`src/rtl/fp_posit_seq_ctrl_pkg.sv`:
```
// Shared types and constants for the FP16 x posit multiplier sequencer.
package fp_posit_seq_ctrl_pkg;

   localparam int ACT_WIDTH = 16;
   localparam int MAX_PREC  = 8;
   localparam int PREC_W    = 4;
   localparam int MIN_PREC  = 2;
   localparam int DONE_TO   = 3;
   localparam int CNT_W     = $clog2(MAX_PREC);
   localparam int TO_W      = $clog2(DONE_TO);

   typedef enum logic [2:0] {
      ST_IDLE,
      ST_CONFIG,
      ST_SHIFT,
      ST_WAIT,
      ST_RESULT
   } state_e;

   // Posit widths below 2 or above the datapath width are meaningless to the multiplier.
   function automatic logic [PREC_W-1:0] clamp_prec(input logic [PREC_W-1:0] p);
      if (p < PREC_W'(MIN_PREC)) return PREC_W'(MIN_PREC);
      if (p > PREC_W'(MAX_PREC)) return PREC_W'(MAX_PREC);
      return p;
   endfunction

endpackage

```
`src/rtl/fp_posit_seq_ctrl_if.sv`:
```
// Config, operand, multiplier and result signals of the sequencer, bundled as one bus.
interface fp_posit_seq_ctrl_if;
   import fp_posit_seq_ctrl_pkg::*;

   logic                 cfg_valid;
   logic [PREC_W-1:0]    cfg_precision;
   logic                 cfg_ready;
   logic                 in_valid;
   logic [ACT_WIDTH-1:0] in_act;
   logic [MAX_PREC-1:0]  in_w;
   logic                 in_ready;
   logic                 mul_set;
   logic [PREC_W-1:0]    mul_precision;
   logic [ACT_WIDTH-1:0] mul_act;
   logic                 mul_w;
   logic                 mul_valid;
   logic                 mul_sign;
   logic                 mul_done;
   logic                 out_valid;
   logic                 out_sign;
   logic                 out_ready;
   logic                 busy;
   logic                 err;

   modport slave (
      input  cfg_valid, cfg_precision, in_valid, in_act, in_w, mul_sign, mul_done, out_ready,
      output cfg_ready, in_ready, mul_set, mul_precision, mul_act, mul_w, mul_valid,
             out_valid, out_sign, busy, err
   );

   modport master (
      output cfg_valid, cfg_precision, in_valid, in_act, in_w, mul_sign, mul_done, out_ready,
      input  cfg_ready, in_ready, mul_set, mul_precision, mul_act, mul_w, mul_valid,
             out_valid, out_sign, busy, err
   );

endinterface

```
`src/rtl/fp_posit_seq_ctrl_serializer.sv`:
```
// Holds one posit weight and presents it MSB-first, one bit per shift, from bit prec-1 down.
module fp_posit_seq_ctrl_serializer
   import fp_posit_seq_ctrl_pkg::*;
(
   input  logic                clk,
   input  logic                rst,
   input  logic                load_i,
   input  logic [MAX_PREC-1:0] w_i,
   input  logic [PREC_W-1:0]   prec_i,
   input  logic                shift_i,
   output logic                bit_o,
   output logic                last_o
);

   logic [MAX_PREC-1:0] w_q, w_d;
   logic [CNT_W-1:0]    cnt_q, cnt_d;

   // NOTE: every combinational output gets a default first so no path can infer a latch.
   always_comb begin
      w_d   = w_q;
      cnt_d = cnt_q;
      if (load_i) begin
         w_d   = w_i;
         cnt_d = CNT_W'(prec_i - PREC_W'(1));
      end else if (shift_i && (cnt_q != '0)) begin
         cnt_d = cnt_q - CNT_W'(1);
      end
   end

   // NOTE: state is updated with non-blocking assignments so all registers see pre-edge values.
   always_ff @(posedge clk) begin
      if (rst) begin
         w_q   <= '0;
         cnt_q <= '0;
      end else begin
         w_q   <= w_d;
         cnt_q <= cnt_d;
      end
   end

   assign bit_o  = w_q[cnt_q];
   assign last_o = (cnt_q == '0);

endmodule

```
`src/rtl/fp_posit_seq_ctrl.sv`:
```
// Sequencer for the bit-serial FP16 x posit multiplier: config, serialise, await done, result.
module fp_posit_seq_ctrl
   import fp_posit_seq_ctrl_pkg::*;
(
   input  logic                clk,
   input  logic                rst,
   fp_posit_seq_ctrl_if.slave  bus
);

   state_e               state_q, state_d;
   logic                 configured_q, configured_d;
   logic [PREC_W-1:0]    prec_q, prec_d;
   logic [ACT_WIDTH-1:0] act_q, act_d;
   logic                 sign_q, sign_d;
   logic                 err_q, err_d;
   logic [TO_W-1:0]      to_q, to_d;
   logic                 in_ready;
   logic                 accept;
   logic                 ser_bit;
   logic                 ser_last;

   // A pending config request in IDLE blocks operands; RESULT can hand straight to SHIFT.
   assign in_ready = ((state_q == ST_IDLE) && configured_q && !bus.cfg_valid) ||
                     ((state_q == ST_RESULT) && bus.out_ready && configured_q);
   assign accept   = bus.in_valid && in_ready;

   fp_posit_seq_ctrl_serializer u_ser (
      .clk     (clk),
      .rst     (rst),
      .load_i  (accept),
      .w_i     (bus.in_w),
      .prec_i  (prec_q),
      .shift_i (state_q == ST_SHIFT),
      .bit_o   (ser_bit),
      .last_o  (ser_last)
   );

   always_comb begin
      state_d      = state_q;
      configured_d = configured_q;
      prec_d       = prec_q;
      act_d        = act_q;
      sign_d       = sign_q;
      err_d        = err_q;
      to_d         = to_q;
      case (state_q)
         ST_IDLE: begin
            if (bus.cfg_valid) begin
               prec_d  = clamp_prec(bus.cfg_precision);
               err_d   = 1'b0;
               state_d = ST_CONFIG;
            end else if (accept) begin
               act_d   = bus.in_act;
               state_d = ST_SHIFT;
            end
         end
         ST_CONFIG: begin
            configured_d = 1'b1;
            state_d      = ST_IDLE;
         end
         ST_SHIFT: begin
            to_d = '0;
            if (ser_last) state_d = ST_WAIT;
         end
         ST_WAIT: begin
            if (bus.mul_done) begin
               sign_d  = bus.mul_sign;
               state_d = ST_RESULT;
            end else if (to_q == TO_W'(DONE_TO - 1)) begin
               err_d   = 1'b1;
               sign_d  = 1'b0;
               state_d = ST_RESULT;
            end else begin
               to_d = to_q + TO_W'(1);
            end
         end
         ST_RESULT: begin
            if (bus.out_ready) begin
               if (accept) begin
                  act_d   = bus.in_act;
                  state_d = ST_SHIFT;
               end else begin
                  state_d = ST_IDLE;
               end
            end
         end
         default: state_d = ST_IDLE;
      endcase
   end

   always_ff @(posedge clk) begin
      if (rst) begin
         state_q      <= ST_IDLE;
         configured_q <= 1'b0;
         prec_q       <= '0;
         act_q        <= '0;
         sign_q       <= 1'b0;
         err_q        <= 1'b0;
         to_q         <= '0;
      end else begin
         state_q      <= state_d;
         configured_q <= configured_d;
         prec_q       <= prec_d;
         act_q        <= act_d;
         sign_q       <= sign_d;
         err_q        <= err_d;
         to_q         <= to_d;
      end
   end

   assign bus.in_ready      = in_ready;
   assign bus.cfg_ready     = (state_q == ST_IDLE);
   assign bus.mul_set       = (state_q == ST_CONFIG);
   assign bus.mul_precision = prec_q;
   assign bus.mul_act       = act_q;
   assign bus.mul_valid     = (state_q == ST_SHIFT);
   assign bus.mul_w         = (state_q == ST_SHIFT) && ser_bit;
   assign bus.out_valid     = (state_q == ST_RESULT);
   assign bus.out_sign      = sign_q;
   assign bus.busy          = (state_q != ST_IDLE);
   assign bus.err           = err_q;

endmodule

```
`src/flat_wrapper.sv`:
```
// flat-port wrapper written by rule: the top's interface ports become plain ports
module fp_posit_seq_ctrl_flat import fp_posit_seq_ctrl_pkg::*;
  (clk, rst, bus_cfg_valid, bus_cfg_precision, bus_in_valid, bus_in_act, bus_in_w, bus_mul_sign, bus_mul_done, bus_out_ready, bus_cfg_ready, bus_in_ready, bus_mul_set, bus_mul_precision, bus_mul_act, bus_mul_w, bus_mul_valid, bus_out_valid, bus_out_sign, bus_busy, bus_err);
  fp_posit_seq_ctrl_if bus_i ();
  input  logic clk;
  input  logic rst;
  input wire logic [$bits(bus_i.cfg_valid)-1:0] bus_cfg_valid;
  input wire logic [$bits(bus_i.cfg_precision)-1:0] bus_cfg_precision;
  input wire logic [$bits(bus_i.in_valid)-1:0] bus_in_valid;
  input wire logic [$bits(bus_i.in_act)-1:0] bus_in_act;
  input wire logic [$bits(bus_i.in_w)-1:0] bus_in_w;
  input wire logic [$bits(bus_i.mul_sign)-1:0] bus_mul_sign;
  input wire logic [$bits(bus_i.mul_done)-1:0] bus_mul_done;
  input wire logic [$bits(bus_i.out_ready)-1:0] bus_out_ready;
  output wire logic [$bits(bus_i.cfg_ready)-1:0] bus_cfg_ready;
  output wire logic [$bits(bus_i.in_ready)-1:0] bus_in_ready;
  output wire logic [$bits(bus_i.mul_set)-1:0] bus_mul_set;
  output wire logic [$bits(bus_i.mul_precision)-1:0] bus_mul_precision;
  output wire logic [$bits(bus_i.mul_act)-1:0] bus_mul_act;
  output wire logic [$bits(bus_i.mul_w)-1:0] bus_mul_w;
  output wire logic [$bits(bus_i.mul_valid)-1:0] bus_mul_valid;
  output wire logic [$bits(bus_i.out_valid)-1:0] bus_out_valid;
  output wire logic [$bits(bus_i.out_sign)-1:0] bus_out_sign;
  output wire logic [$bits(bus_i.busy)-1:0] bus_busy;
  output wire logic [$bits(bus_i.err)-1:0] bus_err;
  assign bus_i.cfg_valid = bus_cfg_valid;
  assign bus_i.cfg_precision = bus_cfg_precision;
  assign bus_i.in_valid = bus_in_valid;
  assign bus_i.in_act = bus_in_act;
  assign bus_i.in_w = bus_in_w;
  assign bus_i.mul_sign = bus_mul_sign;
  assign bus_i.mul_done = bus_mul_done;
  assign bus_i.out_ready = bus_out_ready;
  assign bus_cfg_ready = bus_i.cfg_ready;
  assign bus_in_ready = bus_i.in_ready;
  assign bus_mul_set = bus_i.mul_set;
  assign bus_mul_precision = bus_i.mul_precision;
  assign bus_mul_act = bus_i.mul_act;
  assign bus_mul_w = bus_i.mul_w;
  assign bus_mul_valid = bus_i.mul_valid;
  assign bus_out_valid = bus_i.out_valid;
  assign bus_out_sign = bus_i.out_sign;
  assign bus_busy = bus_i.busy;
  assign bus_err = bus_i.err;
  fp_posit_seq_ctrl u_core (.clk(clk), .rst(rst), .bus(bus_i));
endmodule
```
`config.mk`:
```
export PLATFORM = ihp-sg13g2
export DESIGN_NAME = fp_posit_seq_ctrl_flat
export DESIGN_NICKNAME = d
export VERILOG_FILES = /design/src/rtl/fp_posit_seq_ctrl_pkg.sv /design/src/rtl/fp_posit_seq_ctrl_if.sv /design/src/rtl/fp_posit_seq_ctrl_serializer.sv /design/src/rtl/fp_posit_seq_ctrl.sv /design/src/flat_wrapper.sv
export SDC_FILE = /design/constraint.sdc
export NUM_CORES = 1
export LEC_CHECK = 0
export ABC_AREA = 1
export BUFFER_PORTS_ARGS = -buffer_cell sg13g2_buf_4
export CORE_MARGIN = 18
export CORE_UTILIZATION = 30
export CTS_CLUSTER_DIAMETER = 30
export CTS_CLUSTER_SIZE = 7
export DETAILED_ROUTE_END_ITERATION = 6
export PLACE_DENSITY = 0.52
export RECOVER_POWER = 25
export SETUP_SLACK_MARGIN = 0.5
export SYNTH_ARGS = -nofsm -noshare
export SYNTH_HDL_FRONTEND = slang
export SYNTH_HIERARCHICAL = 1
export SYNTH_SLANG_ARGS = --single-unit
```
`constraint.sdc`:
```
create_clock -name clk -period 1.8 [get_ports clk]
set_input_delay 0.18 -clock clk [delete_from_list [all_inputs] [get_ports clk]]
set_output_delay 0.18 -clock clk [all_outputs]
set_load 0.05 [all_outputs]
```
Word level (Yosys, flattened, before mapping)
Cells that the tools add are included.
{"block": "totals", "regBits": 39}
{"block": "classes", "eq_ne": 14, "n_addsub": 3, "n_mux": 36, "magnitude_cmp": 3, "reduce_logical": 24}
{"operator": "$mux W16", "count": 3}
{"operator": "$pmux W16 S2", "count": 1}
{"operator": "$mux W3", "count": 8}
{"operator": "$mux W4", "count": 4}
{"operator": "$mux W1", "count": 13}
{"operator": "$pmux W3 S4", "count": 1}
{"operator": "$ne A2 B2 Y1 const B", "count": 5}
{"operator": "$reduce_bool A2 Y1", "count": 5}
{"operator": "$reduce_and A4 Y1", "count": 2}
{"operator": "$logic_and A1 B1 Y1", "count": 7}
{"operator": "$eq A3 B2 Y1 const B", "count": 2}
{"operator": "$logic_not A3 Y1", "count": 2}
{"operator": "$mux W2", "count": 3}
{"operator": "$ne A3 B2 Y1 const B", "count": 2}
{"operator": "$reduce_and A3 Y1", "count": 2}
{"operator": "$reduce_bool A3 Y1", "count": 2}
{"operator": "$sub A3 B1 Y3 const B", "count": 2}
{"operator": "$gt A4 B4 Y1 const B", "count": 1}
{"operator": "$lt A3 B4 Y1 const B", "count": 1}
{"operator": "$lt A4 B2 Y1 const B", "count": 1}
{"operator": "$ne A2 B1 Y1 const B", "count": 2}
{"operator": "$pmux W2 S2", "count": 1}
{"operator": "$reduce_and A2 Y1", "count": 2}
{"operator": "$bmux W1 S3", "count": 1}
{"operator": "other kinds (7)", "count": 7}

Longest topological paths before layout
Gate-level depths: netlist of run 1.
{"block": "logic_depth", "word_depth": 9, "depth_mapped": 15, "mapped_depth_nobuf": 13}

Modules after synthesis
The synthesis of run 1 kept the hierarchy.
{"mod": "fp_posit_seq_ctrl", "cells_each": 160, "instances": 1, "area_per_inst_um2": 2483.9}
{"mod": "fp_posit_seq_ctrl_serializer", "cells_each": 90, "instances": 1, "area_per_inst_um2": 1177.5}

Worst setup path before layout of run 1
OpenSTA, ideal clock, no wires.
{"block": "synth_path", "kind": "register -> output", "startpoint": "register u_core.state_q[1]", "endpoint": "output bus_mul_w", "path_slack_ns": 0.237, "n_path_buf": 0, "stages_incl_launch_ff": 5, "arrival_time_ns": 1.383, "cell_sequence": "dfrbpq_1 -> inv_2 -> nor3_1 -> inv_1 -> nor2b_1"}
{"block": "synth_between", "elab_chain_len": 2}
{"item": "start, declared", "line_no": "fp_posit_seq_ctrl.sv:10", "rtl": "state_e state_q, state_d;"}
{"item": "start signal, assigned", "line_no": "fp_posit_seq_ctrl.sv:101", "rtl": "state_q <= state_d;"}
{"item": "$eq A3 B2 Y1"}
{"item": "via bus_mul_valid", "line_no": "flat_wrapper.sv:21", "rtl": "output wire logic [$bits(bus_i.mul_valid)-1:0] bus_mul_valid;"}
{"item": "$logic_and A1 B1 Y1", "line_no": "fp_posit_seq_ctrl.sv:117", "rtl": "assign bus.mul_w = (state_q == ST_SHIFT) && ser_bit;"}
{"item": "end, declared", "line_no": "flat_wrapper.sv:20", "rtl": "output wire logic [$bits(bus_i.mul_w)-1:0] bus_mul_w;"}
The timed path passes the listed nets, and every way through them passes these cells.

Worst setup path after layout of run 1
{"block": "layout_path", "startpoint": "register u_core.state_q[0]", "endpoint": "register u_core.state_q[1]"}
{"block": "layout_between", "elab_chain_len": 8, "word_cells_on_any_way": 18}
{"item": "$eq A3 B3 Y1 or $logic_not A3 Y1 (tied branches)", "line_no": "fp_posit_seq_ctrl.sv:24, fp_posit_seq_ctrl.sv:46, fp_posit_seq_ctrl.sv:23"}
{"item": "$logic_and A1 B1 Y1 (on tied branches) (2 in a row)", "line_no": "fp_posit_seq_ctrl.sv:24, fp_posit_seq_ctrl.sv:23"}
{"item": "$logic_or A1 B1 Y1", "line_no": "fp_posit_seq_ctrl.sv:23", "rtl": "assign in_ready = ((state_q == ST_IDLE) && configured_q && !bus.cfg_valid) ||"}
{"item": "$logic_and A1 B1 Y1", "line_no": "fp_posit_seq_ctrl.sv:25", "rtl": "assign accept = bus.in_valid && in_ready;"}
{"item": "$mux W2", "line_no": "fp_posit_seq_ctrl.sv:79", "rtl": "if (accept) begin"}
{"item": "$mux W3", "line_no": "fp_posit_seq_ctrl.sv:78", "rtl": "if (bus.out_ready) begin"}
{"item": "$pmux W3 S4", "line_no": "fp_posit_seq_ctrl.sv:46", "rtl": "case (state_q)"}
Parallel ways exist; a longest one is shown, timed or not. The select of a mux whose other input is x is not followed.
A chain may end at the register's enable or synchronous reset.

==> summary.md, run 1 <==
| Metric | Value |
|---|---|
| Metal3 WL post-DR | `3670 um` |
| Initial Util | `31.5%` |
| Cts hold-fix bufs | `0` |
| Final Cycle Share | `70.2%` |
| IO Port Bufs | `63` |
| Initial antenna violation count | `0` |
| Worst IR Drop VDD | `0.00957 V` |
| # diodes | `0` |
| Number of library cell types mapped by synthesis | `25` |
| Routed Metal2 length | `3870 um` |
| I/O pin total | `64` |
| RSZ-0062 raised after global routing | `yes` |
| Critical Path AT | `1.37 ns` |
| Ys flop type | `dfrbpq_1` |
| MaxCap Viol Count | `0` |
| Core area | `11600 um^2` |
| Slew @ Worst Pin | `0.230 ns` |
| Post-Syn Area | `3660 um^2` |
| Layout Cells excl Fill | `389` |
| Clock transition at the registers of the reported paths | `0.04 ns` |
| Max transition margin | `90.8%` |
| Global Route Usage Sum | `4.97%` |
| Critical Path RT | `1.91 ns` |
| H-tree depth | `3` |
| Vias in the first global route | `1936` |
| PD cells | `497 nW/um^2` |
| Area Overhead vs Synth | `39.0%` |
| Max Fclk | `0.791 GHz` |
| Most common cell after layout, fill and taps aside | `buf_4` |
| Status | `complete, no violations` |
| Sequential share of power | `54.3%` |
| Global placer's final weighted congestion | `0.513` |
| Setup CP Type | `flop to flop` |
| Vias per std cell | `4.81` |
| Largest cells by area after synthesis | `dfrbpq_1, a21oi_1, o21ai_1` |
| DRT Wirelength | `7570 um` |
| Worst Setup Start Kind | `flop` |
| FP Rows | `28` |
| Max-fanout violation count | `0` |
| Largest fanout on the critical path | `3` |
| Die Ht | `146 um` |
| Final hold viol count | `0` |
| Initial DRC Count | `94` |
| Cell count after synthesis | `250` |
| Fraction of layout cells with a size suffix above 1 | `23.4%` |
| Tmin final | `1.26 ns` |
| Switching share of total power | `28.1%` |
| Total congestion overflow | `0` |
| WL per Instance | `19.4 um` |
| Die Area | `21500 um^2` |
| Clock Path Buffers | `2` |
| DIE WIDTH | `146 um` |
| Worst path slowest cell | `dfrbpq_2` |
| Largest area contributor in the netlist | `dfrbpq_1` |
| Logic gate share of total power | `28.5%` |
| Metal4 WL post-DR | `30 um` |
| Tightest Hold Check Type | `input pin to flop` |
| Final setup violating endpoints | `0` |
| Crit path capture type | `flop` |
| Syn Area/Cell | `14.6 um^2` |
| First drt pass iteration count | `4` |
| Pleak | `431 nW` |
| Clk Latency, worst-skew pair | `0.23 ns` |
| DP Wirelength | `5990 um` |
| Fillers | `747` |
| Clock sink total | `39` |
| Final setup skew | `0.00403 ns` |
| Detail Route Antenna Nets | `0` |
| First-pass GRT wire length | `11600 um` |
| Setup_tns | `0 ns` |
| CP max stage delay | `0.20 ns` |
| Switch Pwr | `0.000710 W` |
| CP most frequent cell | `buf_1` |
| Root buf cell | `buf_4` |
| Largest net degree at the start of global routing | `9` |
| CTS Buf Count | `9` |
| Tap cells | `0` |
| CTS tree | `done` |
| Placed cell count | `354` |
| Yosys reg bits | `39` |
| Most frequent cells in the layout | `buf_4, buf_1, inv_1` |
| Via count | `1873` |
| DRC violations left | `0` |
| Internal | `0.00182 W` |
| CP cell instances | `nor2_2 > nand3_1 > nand2_1 > nand3_1 > buf_1 > buf_1 > buf_1 > buf_1 > buf_1 > nor2b_2 > nor2_2 > nand2_2 > nor2b_2` |
| Clock power frac | `17.2%` |
| Layout Nets | `419` |
| Sequential area share after synthesis | `52.2%` |
| Slew Viols, Final | `0` |
| Yosys top cell area share | `52.2%` |
| YS warnings | `5` |
## layer usage
metal	part of all wire [%]	global-route usage, %	up-vias
Metal1	-	-	1066
Metal2	51	11.5	799
Metal3	48	8.65	8
Metal4	0.40	0	0
Metal5	0	0	-
## cell usage after synthesis (all sizes together), types with 2 or more instances
master  instances
inv            51
a21oi          41
dfrbpq         39
nand2          36
o21ai          32
nor2           14
buf             8
nand3           8
nor3            6
nor2b           5
nand2b          2
tiehi           2
## kinds of logic (layout without fill, tap and decap cells)
kind of cell	after synthesis	count (layout)	share of synthesized area [%]
simple gates	73	73	16.7
xor+xnor	2	2	0.793
buf+inv	59	161	11.1
compound gates	75	75	18.7
flops	39	39	52.2
other cells	2	39	0.396
## final cells by class
type	instances	area, um^2	share of cell area (%)
repair buffers	94	1040	20.5
tie cells	39	283	5.56
flip-flops and latches	39	1920	37.7
multi-input cells	150	1370	26.9
clock inverters	1	5.44	0.107
clock buffers	15	174	3.42
inverters	51	298	5.85
## flip-flops by register name, summed over array words and instances, names as in the netlist
register	cells
u_core/bus.mul_precision	4
u_core/bus.mul_act	16
u_core/state_q	3
u_core/bus.err	1
u_core/u_ser/w_q	8
u_core/to_q	2
u_core/configured_q	1
u_core/bus.out_sign	1
u_core/u_ser/cnt_q	3
## final timing paths
path | startpoint | endpoint | slack (ns) | depth (start not counted)
max | u_core/state_q[0] | u_core/state_q[1] | 0.54 | 13
min | rst | u_core/configured_q | 0.11 | 2
max reg2reg | u_core/state_q[0] | u_core/state_q[1] | 0.54 | 13
min reg2reg | u_core/bus.mul_act[12] | u_core/bus.mul_act[12] | 0.28 | 2
## critical path: cells and delay by family, from the launching register on
| kind | cells | cell delay [ns] |
|---|---|---|
| buf+inv | 5 | 0.36 |
| flops | 1 | 0.20 |
| simple gates | 8 | 0.59 |
## repair_timing
action | CTS | global route
endpoints found under the setup margin | 24 | 26
pin swaps | 2 | 5
setup buffers | 9 | 10
gates resized for setup | 4 | 16
## power by group through the flow
stage | sequential (W) | clock (W) | combinational, W
after floorplan | 0.00145 | 0 | 0.000396
after global placement | 0.00139 | 0 | 0.000682
after detailed placement | 0.00139 | 0 | 0.000681
after CTS | 0.00138 | 0.000459 | 0.000694
after global routing | 0.00138 | 0.000496 | 0.000800
final | 0.00137 | 0.000436 | 0.000721
## per-stage QoR
| step | instance area (um^2) | setup WS (ns) | hold slack (ns) | util, % | total power, W |
|---|---|---|---|---|---|
| 3_5_place_dp | 4830 | 0.345 | 0.281 | 41.5 | 0.00208 |
| 4_1_cts | 5080 | 0.535 | 0.101 | 43.7 | 0.00253 |
| 6_report | 5090 | 0.536 | 0.106 | 43.7 | 0.00253 |
| 3_3_place_gp | 4830 | 0.363 | 0.278 | 41.5 | 0.00208 |
| 2_1_floorplan | 3950 | 0.501 | 0.233 | - | 0.00184 |
| 5_1_grt | 5090 | 0.453 | 0.0960 | 43.7 | 0.00268 |
No activity file was read; power rests on OpenSTA's default activity.
==> inputs of run 2 (changes only) <==
Clock period 1.8 ns to 1.18 ns, I/O delays scaled along.
==> summary.md, run 2 (same netlist as run 1, synthesis figures left out) <==
| Metric | Value |
|---|---|
| Fillers | `667` |
| WL per Instance | `20.3 um` |
| First drt pass iteration count | `4` |
| Final setup violating endpoints | `1` |
| Largest fanout on the critical path | `7` |
| Tap cells | `0` |
| Tmin final | `1.19 ns` |
| Root buf cell | `buf_4` |
| R2R Path End | `u_core/u_ser/cnt_q[2]` |
| Worst IR Drop VDD | `0.0145 V` |
| Clock transition at the registers of the reported paths | `0.05 ns` |
| I/O pin total | `64` |
| Failing checks | `setup timing` |
| Worst Setup Start Kind | `flop` |
| CTS tree | `done` |
| Die Area | `21500 um^2` |
| Via count | `2056` |
| Area Overhead vs Synth | `72.6%` |
| Most common cell after layout, fill and taps aside | `buf_4` |
| Vias per std cell | `4.90` |
| Clk Latency, worst-skew pair | `0.23 ns` |
| Max FFs per register | `16` |
| Final instance area | `6320 um^2` |
| Grt Metal3 use | `8.75%` |
| Detail Route Antenna Nets | `0` |
| First-pass GRT wire length | `12400 um` |
| Initial antenna violation count | `0` |
| Hold depth | `2` |
| DRT Wirelength | `8540 um` |
| Critical Path AT | `1.29 ns` |
| Worst reg-to-reg setup slack | `-0.007 ns` |
| Crit path capture type | `flop` |
| Status | `finished with violations` |
| Logic gate share of total power | `40.6%` |
| DIE WIDTH | `146 um` |
| DP Worst Slack | `-0.0109 ns` |
| FP Rows | `28` |
| Setup CP Type | `flop to flop` |
| DRC violations left | `0` |
| Layout Nets | `450` |
| Internal | `0.00338 W` |
| Top Usage Layer GRT | `Metal2` |
| # diodes | `0` |
| Largest net degree at the start of global routing | `9` |
| IO Port Bufs | `63` |
| Pleak | `388 nW` |
| Dpl cell area | `4940 um^2` |
| Slew Viols, Final | `0` |
| Hold Crit Endpoint | `u_core/bus.mul_precision[2]` |
| Sequential share of power | `45.2%` |
| Final setup skew | `0.00672 ns` |
| Final worst slack | `-0.00714 ns` |
| Fraction of layout cells with a size suffix above 1 | `42.1%` |
| Most frequent cells in the layout | `buf_4, inv_1, tiehi` |
| Critical Path RT | `1.29 ns` |
| H-tree depth | `3` |
| Global Route Usage Sum | `5.26%` |
| PD cells | `740 nW/um^2` |
| Clock power frac | `14.1%` |
| Metal4 Track Usage GR | `0.0865%` |
| Global placer's final weighted congestion | `0.502` |
| Switch Pwr | `0.00129 W` |
| Initial DRC Count | `114` |
| Tightest Hold Check Type | `input pin to flop` |
| Hold path start | `rst` |
| DP Wirelength | `6160 um` |
| Vias in the first global route | `2001` |
| Metal2 GRT Util | `12.7%` |
| Worst r2r path cells | `14` |
| MaxCap Viol Count | `0` |
| Core area | `11600 um^2` |
| Clock Path Buffers | `2` |
| RR Startpoint | `u_core/state_q[1]` |
| Final hold viol count | `0` |
| Max-fanout violation count | `0` |
| RSZ-0062 raised after global routing | `yes` |
| Total congestion overflow | `0` |
| Switching share of total power | `27.6%` |
| Clock sink total | `39` |
| Die Ht | `146 um` |
| Max Fclk | `0.842 GHz` |
| CTS Buf Count | `9` |
| Slew @ Worst Pin | `0.181 ns` |
| Max transition margin | `92.8%` |
| Final Cycle Share | `101%` |
| Initial Util | `31.5%` |
==> run 2: metal layers <==
layer | wire length (um) | part of all wire (%)
Metal5 | 0 | 0
Metal4 | 157 | 1.8
Metal3 | 3800 | 44
Metal2 | 4580 | 54
==> run 2: area by class of cell <==
class                      count  area, um^2  area share [%]
clock buffer                  15         174            2.76
clock inverter                 1        5.44          0.0861
inverter                      51         348            5.51
multi-input combinational    150        1480            23.5
sequential                    39        1940            30.7
tie                           39         283            4.48
timing repair buffer         125        2080            32.9
==> run 2: power by group through the flow <==
stage | sequential [W] | clock, W | combinational, W
floorplan | 0.00221 | 0 | 0.000643
global placement | 0.00212 | 0 | 0.00111
detailed placement | 0.00212 | 0 | 0.00111
CTS | 0.00210 | 0.000696 | 0.00141
global route | 0.00213 | 0.000752 | 0.00202
finish | 0.00212 | 0.000660 | 0.00190
==> run 2: repair_timing <==
action	CTS	global route
hold buffers	0	0
pin swaps	13	27
setup buffers	22	20
gates resized for setup	76	68
setup endpoints to repair	58	68
gates cloned	0	0
==> run 2: worst max path at each step <==
stage	to	from	slack, ns
detailed placement	u_core/u_ser/cnt_q[2]	u_core/state_q[1]	-0.01
floorplan	u_core/u_ser/cnt_q[2]	u_core/state_q[1]	-0.07
CTS	bus_mul_w	u_core/u_ser/cnt_q[2]	0.04
finish	u_core/u_ser/cnt_q[2]	u_core/state_q[1]	-0.007
global route	u_core/u_ser/cnt_q[2]	u_core/state_q[2]	-0.1
global placement	u_core/u_ser/cnt_q[2]	u_core/state_q[1]	0.04
==> run 2: critical path, stage by stage, from the launching register on <==
cell and delay [ns]:
dfrbpq_2 0.19, nor2_2 0.09, nand3_1 0.10, nand2_1 0.06, nand3_1 0.10, buf_4 0.12, inv_8 0.04, inv_8 0.03
nand2_2 0.03, nand2_2 0.08, nor2_2 0.07, nand2_2 0.06, nand2_2 0.04, nor2b_2 0.03, nor2_2 0.04
==> run 2: per-stage QoR <==
step                      util, %  cells  total power, W  TNS [ns]  hold slack [ns]
after floorplan                 -    287         0.00286    -0.120            0.171
after global placement       42.4    362         0.00323         0            0.279
after detailed placement     42.4    362         0.00323   -0.0109            0.282
after CTS                    49.5    400         0.00421         0           0.0372
after global routing         54.3    420         0.00490     -1.01           0.0297
final                        54.3    420         0.00468  -0.00714           0.0468
==> inputs of run 3 (changes only) <==
Settings changed: PLACE_DENSITY 0.52 to default.
==> summary.md, run 3 (same netlist as run 1, synthesis figures left out) <==
| Metric | Value |
|---|---|
| Final Cycle Share | `102%` |
| Final worst slack | `-0.0196 ns` |
| Final setup skew | `0.00903 ns` |
| Global Route Usage Sum | `5.13%` |
| Tmin final | `1.20 ns` |
| RSZ-0062 raised after global routing | `yes` |
| Pleak | `398 nW` |
| H-tree depth | `3` |
| Final setup violating endpoints | `2` |
| Tap cells | `0` |
| Metal4 WL post-DR | `168 um` |
| Setup CP Type | `flop to flop` |
| DIE WIDTH | `146 um` |
| Clock transition at the registers of the reported paths | `0.05 ns` |
| Fin Hold WS | `0.0547 ns` |
| Initial Util | `31.5%` |
| CTS Buf Count | `9` |
| DRC violations left | `0` |
| FP Rows | `28` |
| Critical Path AT | `1.31 ns` |
| Failing checks | `setup timing` |
| Hold path start | `rst` |
| Max-fanout violation count | `0` |
| Core area | `11600 um^2` |
| Global placer's final weighted congestion | `0.516` |
| Vias per std cell | `4.82` |
| Slew Viols, Final | `0` |
| CP most frequent cell | `nand3_1` |
| Layout Nets | `446` |
| Die Area | `21500 um^2` |
| DP Wirelength | `5970 um` |
| # diodes | `0` |
| Worst path slowest cell | `dfrbpq_2` |
| Vias in the first global route | `1991` |
| Largest fanout on the critical path | `4` |
| Most frequent cells in the layout | `buf_4, buf_1, inv_1, tiehi, buf_8` |
| Routed Metal2 length | `4320 um` |
| Placed cell count | `363` |
| Via count | `2007` |
| Final instance area | `6120 um^2` |
| DRT Wirelength | `8240 um` |
| CP max stage delay | `0.21 ns` |
| Clock sink total | `39` |
| Fillers | `659` |
| Area Overhead vs Synth | `67.2%` |
| Final hold viol count | `0` |
| CTS tree | `done` |
| Clk Latency, worst-skew pair | `0.23 ns` |
| Clock Path Buffers | `2` |
| Most common cell after layout, fill and taps aside | `buf_4` |
| Top Layer Used | `Metal5` |
| Crit path capture type | `flop` |
| PD cells | `715 nW/um^2` |
| I/O pin total | `64` |
| IO Port Bufs | `63` |
| Initial antenna violation count | `0` |
| First drt pass iteration count | `4` |
| Total congestion overflow | `0` |
| Detail Route Antenna Nets | `0` |
| Status | `finished with violations` |
| Dpl cell area | `4950 um^2` |
| Initial DRC Count | `63` |
| First-pass GRT wire length | `12100 um` |
| Max transition margin | `93.4%` |
| Worst IR Drop VDD | `0.00949 V` |
| Metal3 WL post-DR | `3740 um` |
| WL per Instance | `19.8 um` |
| CP cell instances | `inv_2 > nand3_1 > nand2_1 > nand3_1 > buf_1 > buf_2 > buf_8 > buf_16 > buf_4 > o21ai_1 > a21oi_1` |
| MaxCap Viol Count | `0` |
| Max Fclk | `0.834 GHz` |
| Slew @ Worst Pin | `0.167 ns` |
| Worst Setup Start Kind | `flop` |
| Largest net degree at the start of global routing | `9` |
| RR Startpoint | `u_core/state_q[2]` |
| Critical Path RT | `1.29 ns` |
| Fraction of layout cells with a size suffix above 1 | `41.8%` |
| Layout Cells excl Fill | `416` |
| Crit path from | `u_core/state_q[2]` |
| Root buf cell | `buf_4` |
| DP Worst Slack | `-0.0185 ns` |
| Die Ht | `146 um` |
| Tightest Hold Check Type | `input pin to flop` |
| Max FFs per register | `16` |
==> run 3: cell types whose count changed in the layout (fill, tap and decap cells not counted), sizes merged <==
| cell | delta |
|---|---|
| buf | -4 |
==> run 3: worst paths after layout <==
check	slack, ns	to	depth (start not counted)
max	-0.02	u_core/bus.mul_act[1]	11
min	0.05	u_core/configured_q	2
min reg2reg	0.30	u_core/bus.mul_act[10]	2
max reg2reg	-0.02	u_core/bus.mul_act[1]	11
==> run 3: final cells by class <==
cell class,count,area [um^2],area share [%]
clock buffer,15,174,2.85
inverter,51,337,5.51
multi-input combinational,150,1480,24.2
clock inverter,1,5.44,0.0889
tie,39,283,4.62
sequential,39,1950,31.8
timing repair buffer,121,1890,30.9
==> run 3: power by group <==
group / internal [W] / switching, W
logic: 0.000781 / 0.000822
registers: 0.00203 / 0.0000880
clock network: 0.000339 / 0.000320
total: 0.00315 / 0.00123
==> run 3: worst max-delay path, delay by kind of cell, from the launching register on <==
family          cells  cell delay [ns]
compound gates      2             0.16
flops               1             0.21
buf+inv             6             0.45
simple gates        3             0.26
==> run 3: per-stage QoR <==
| stage | setup TNS [ns] | power (W) | util (%) |
|---|---|---|---|
| after floorplan | -0.120 | 0.00286 | - |
| final | -0.0343 | 0.00438 | 52.6 |
| after CTS | 0 | 0.00421 | 48.9 |
| after global placement | 0 | 0.00321 | 42.5 |
| after global routing | -1.47 | 0.00460 | 52.6 |
| after detailed placement | -0.0756 | 0.00322 | 42.5 |
==> run 3: timing repair <==
action,in CTS,in global routing
endpoints found under the setup margin,58,68
setup buffers,18,19
cloned,0,0
pin swaps,13,19
resized for setup,66,63
hold buffers,0,0
hold endpoints to repair,0,0
==> run 3: per-layer routing <==
layer   vias up  GRT usage [%]
Metal3       33           8.54
Metal5        -              0
Metal4        2              0
Metal2      853           12.4
Metal1     1119              -
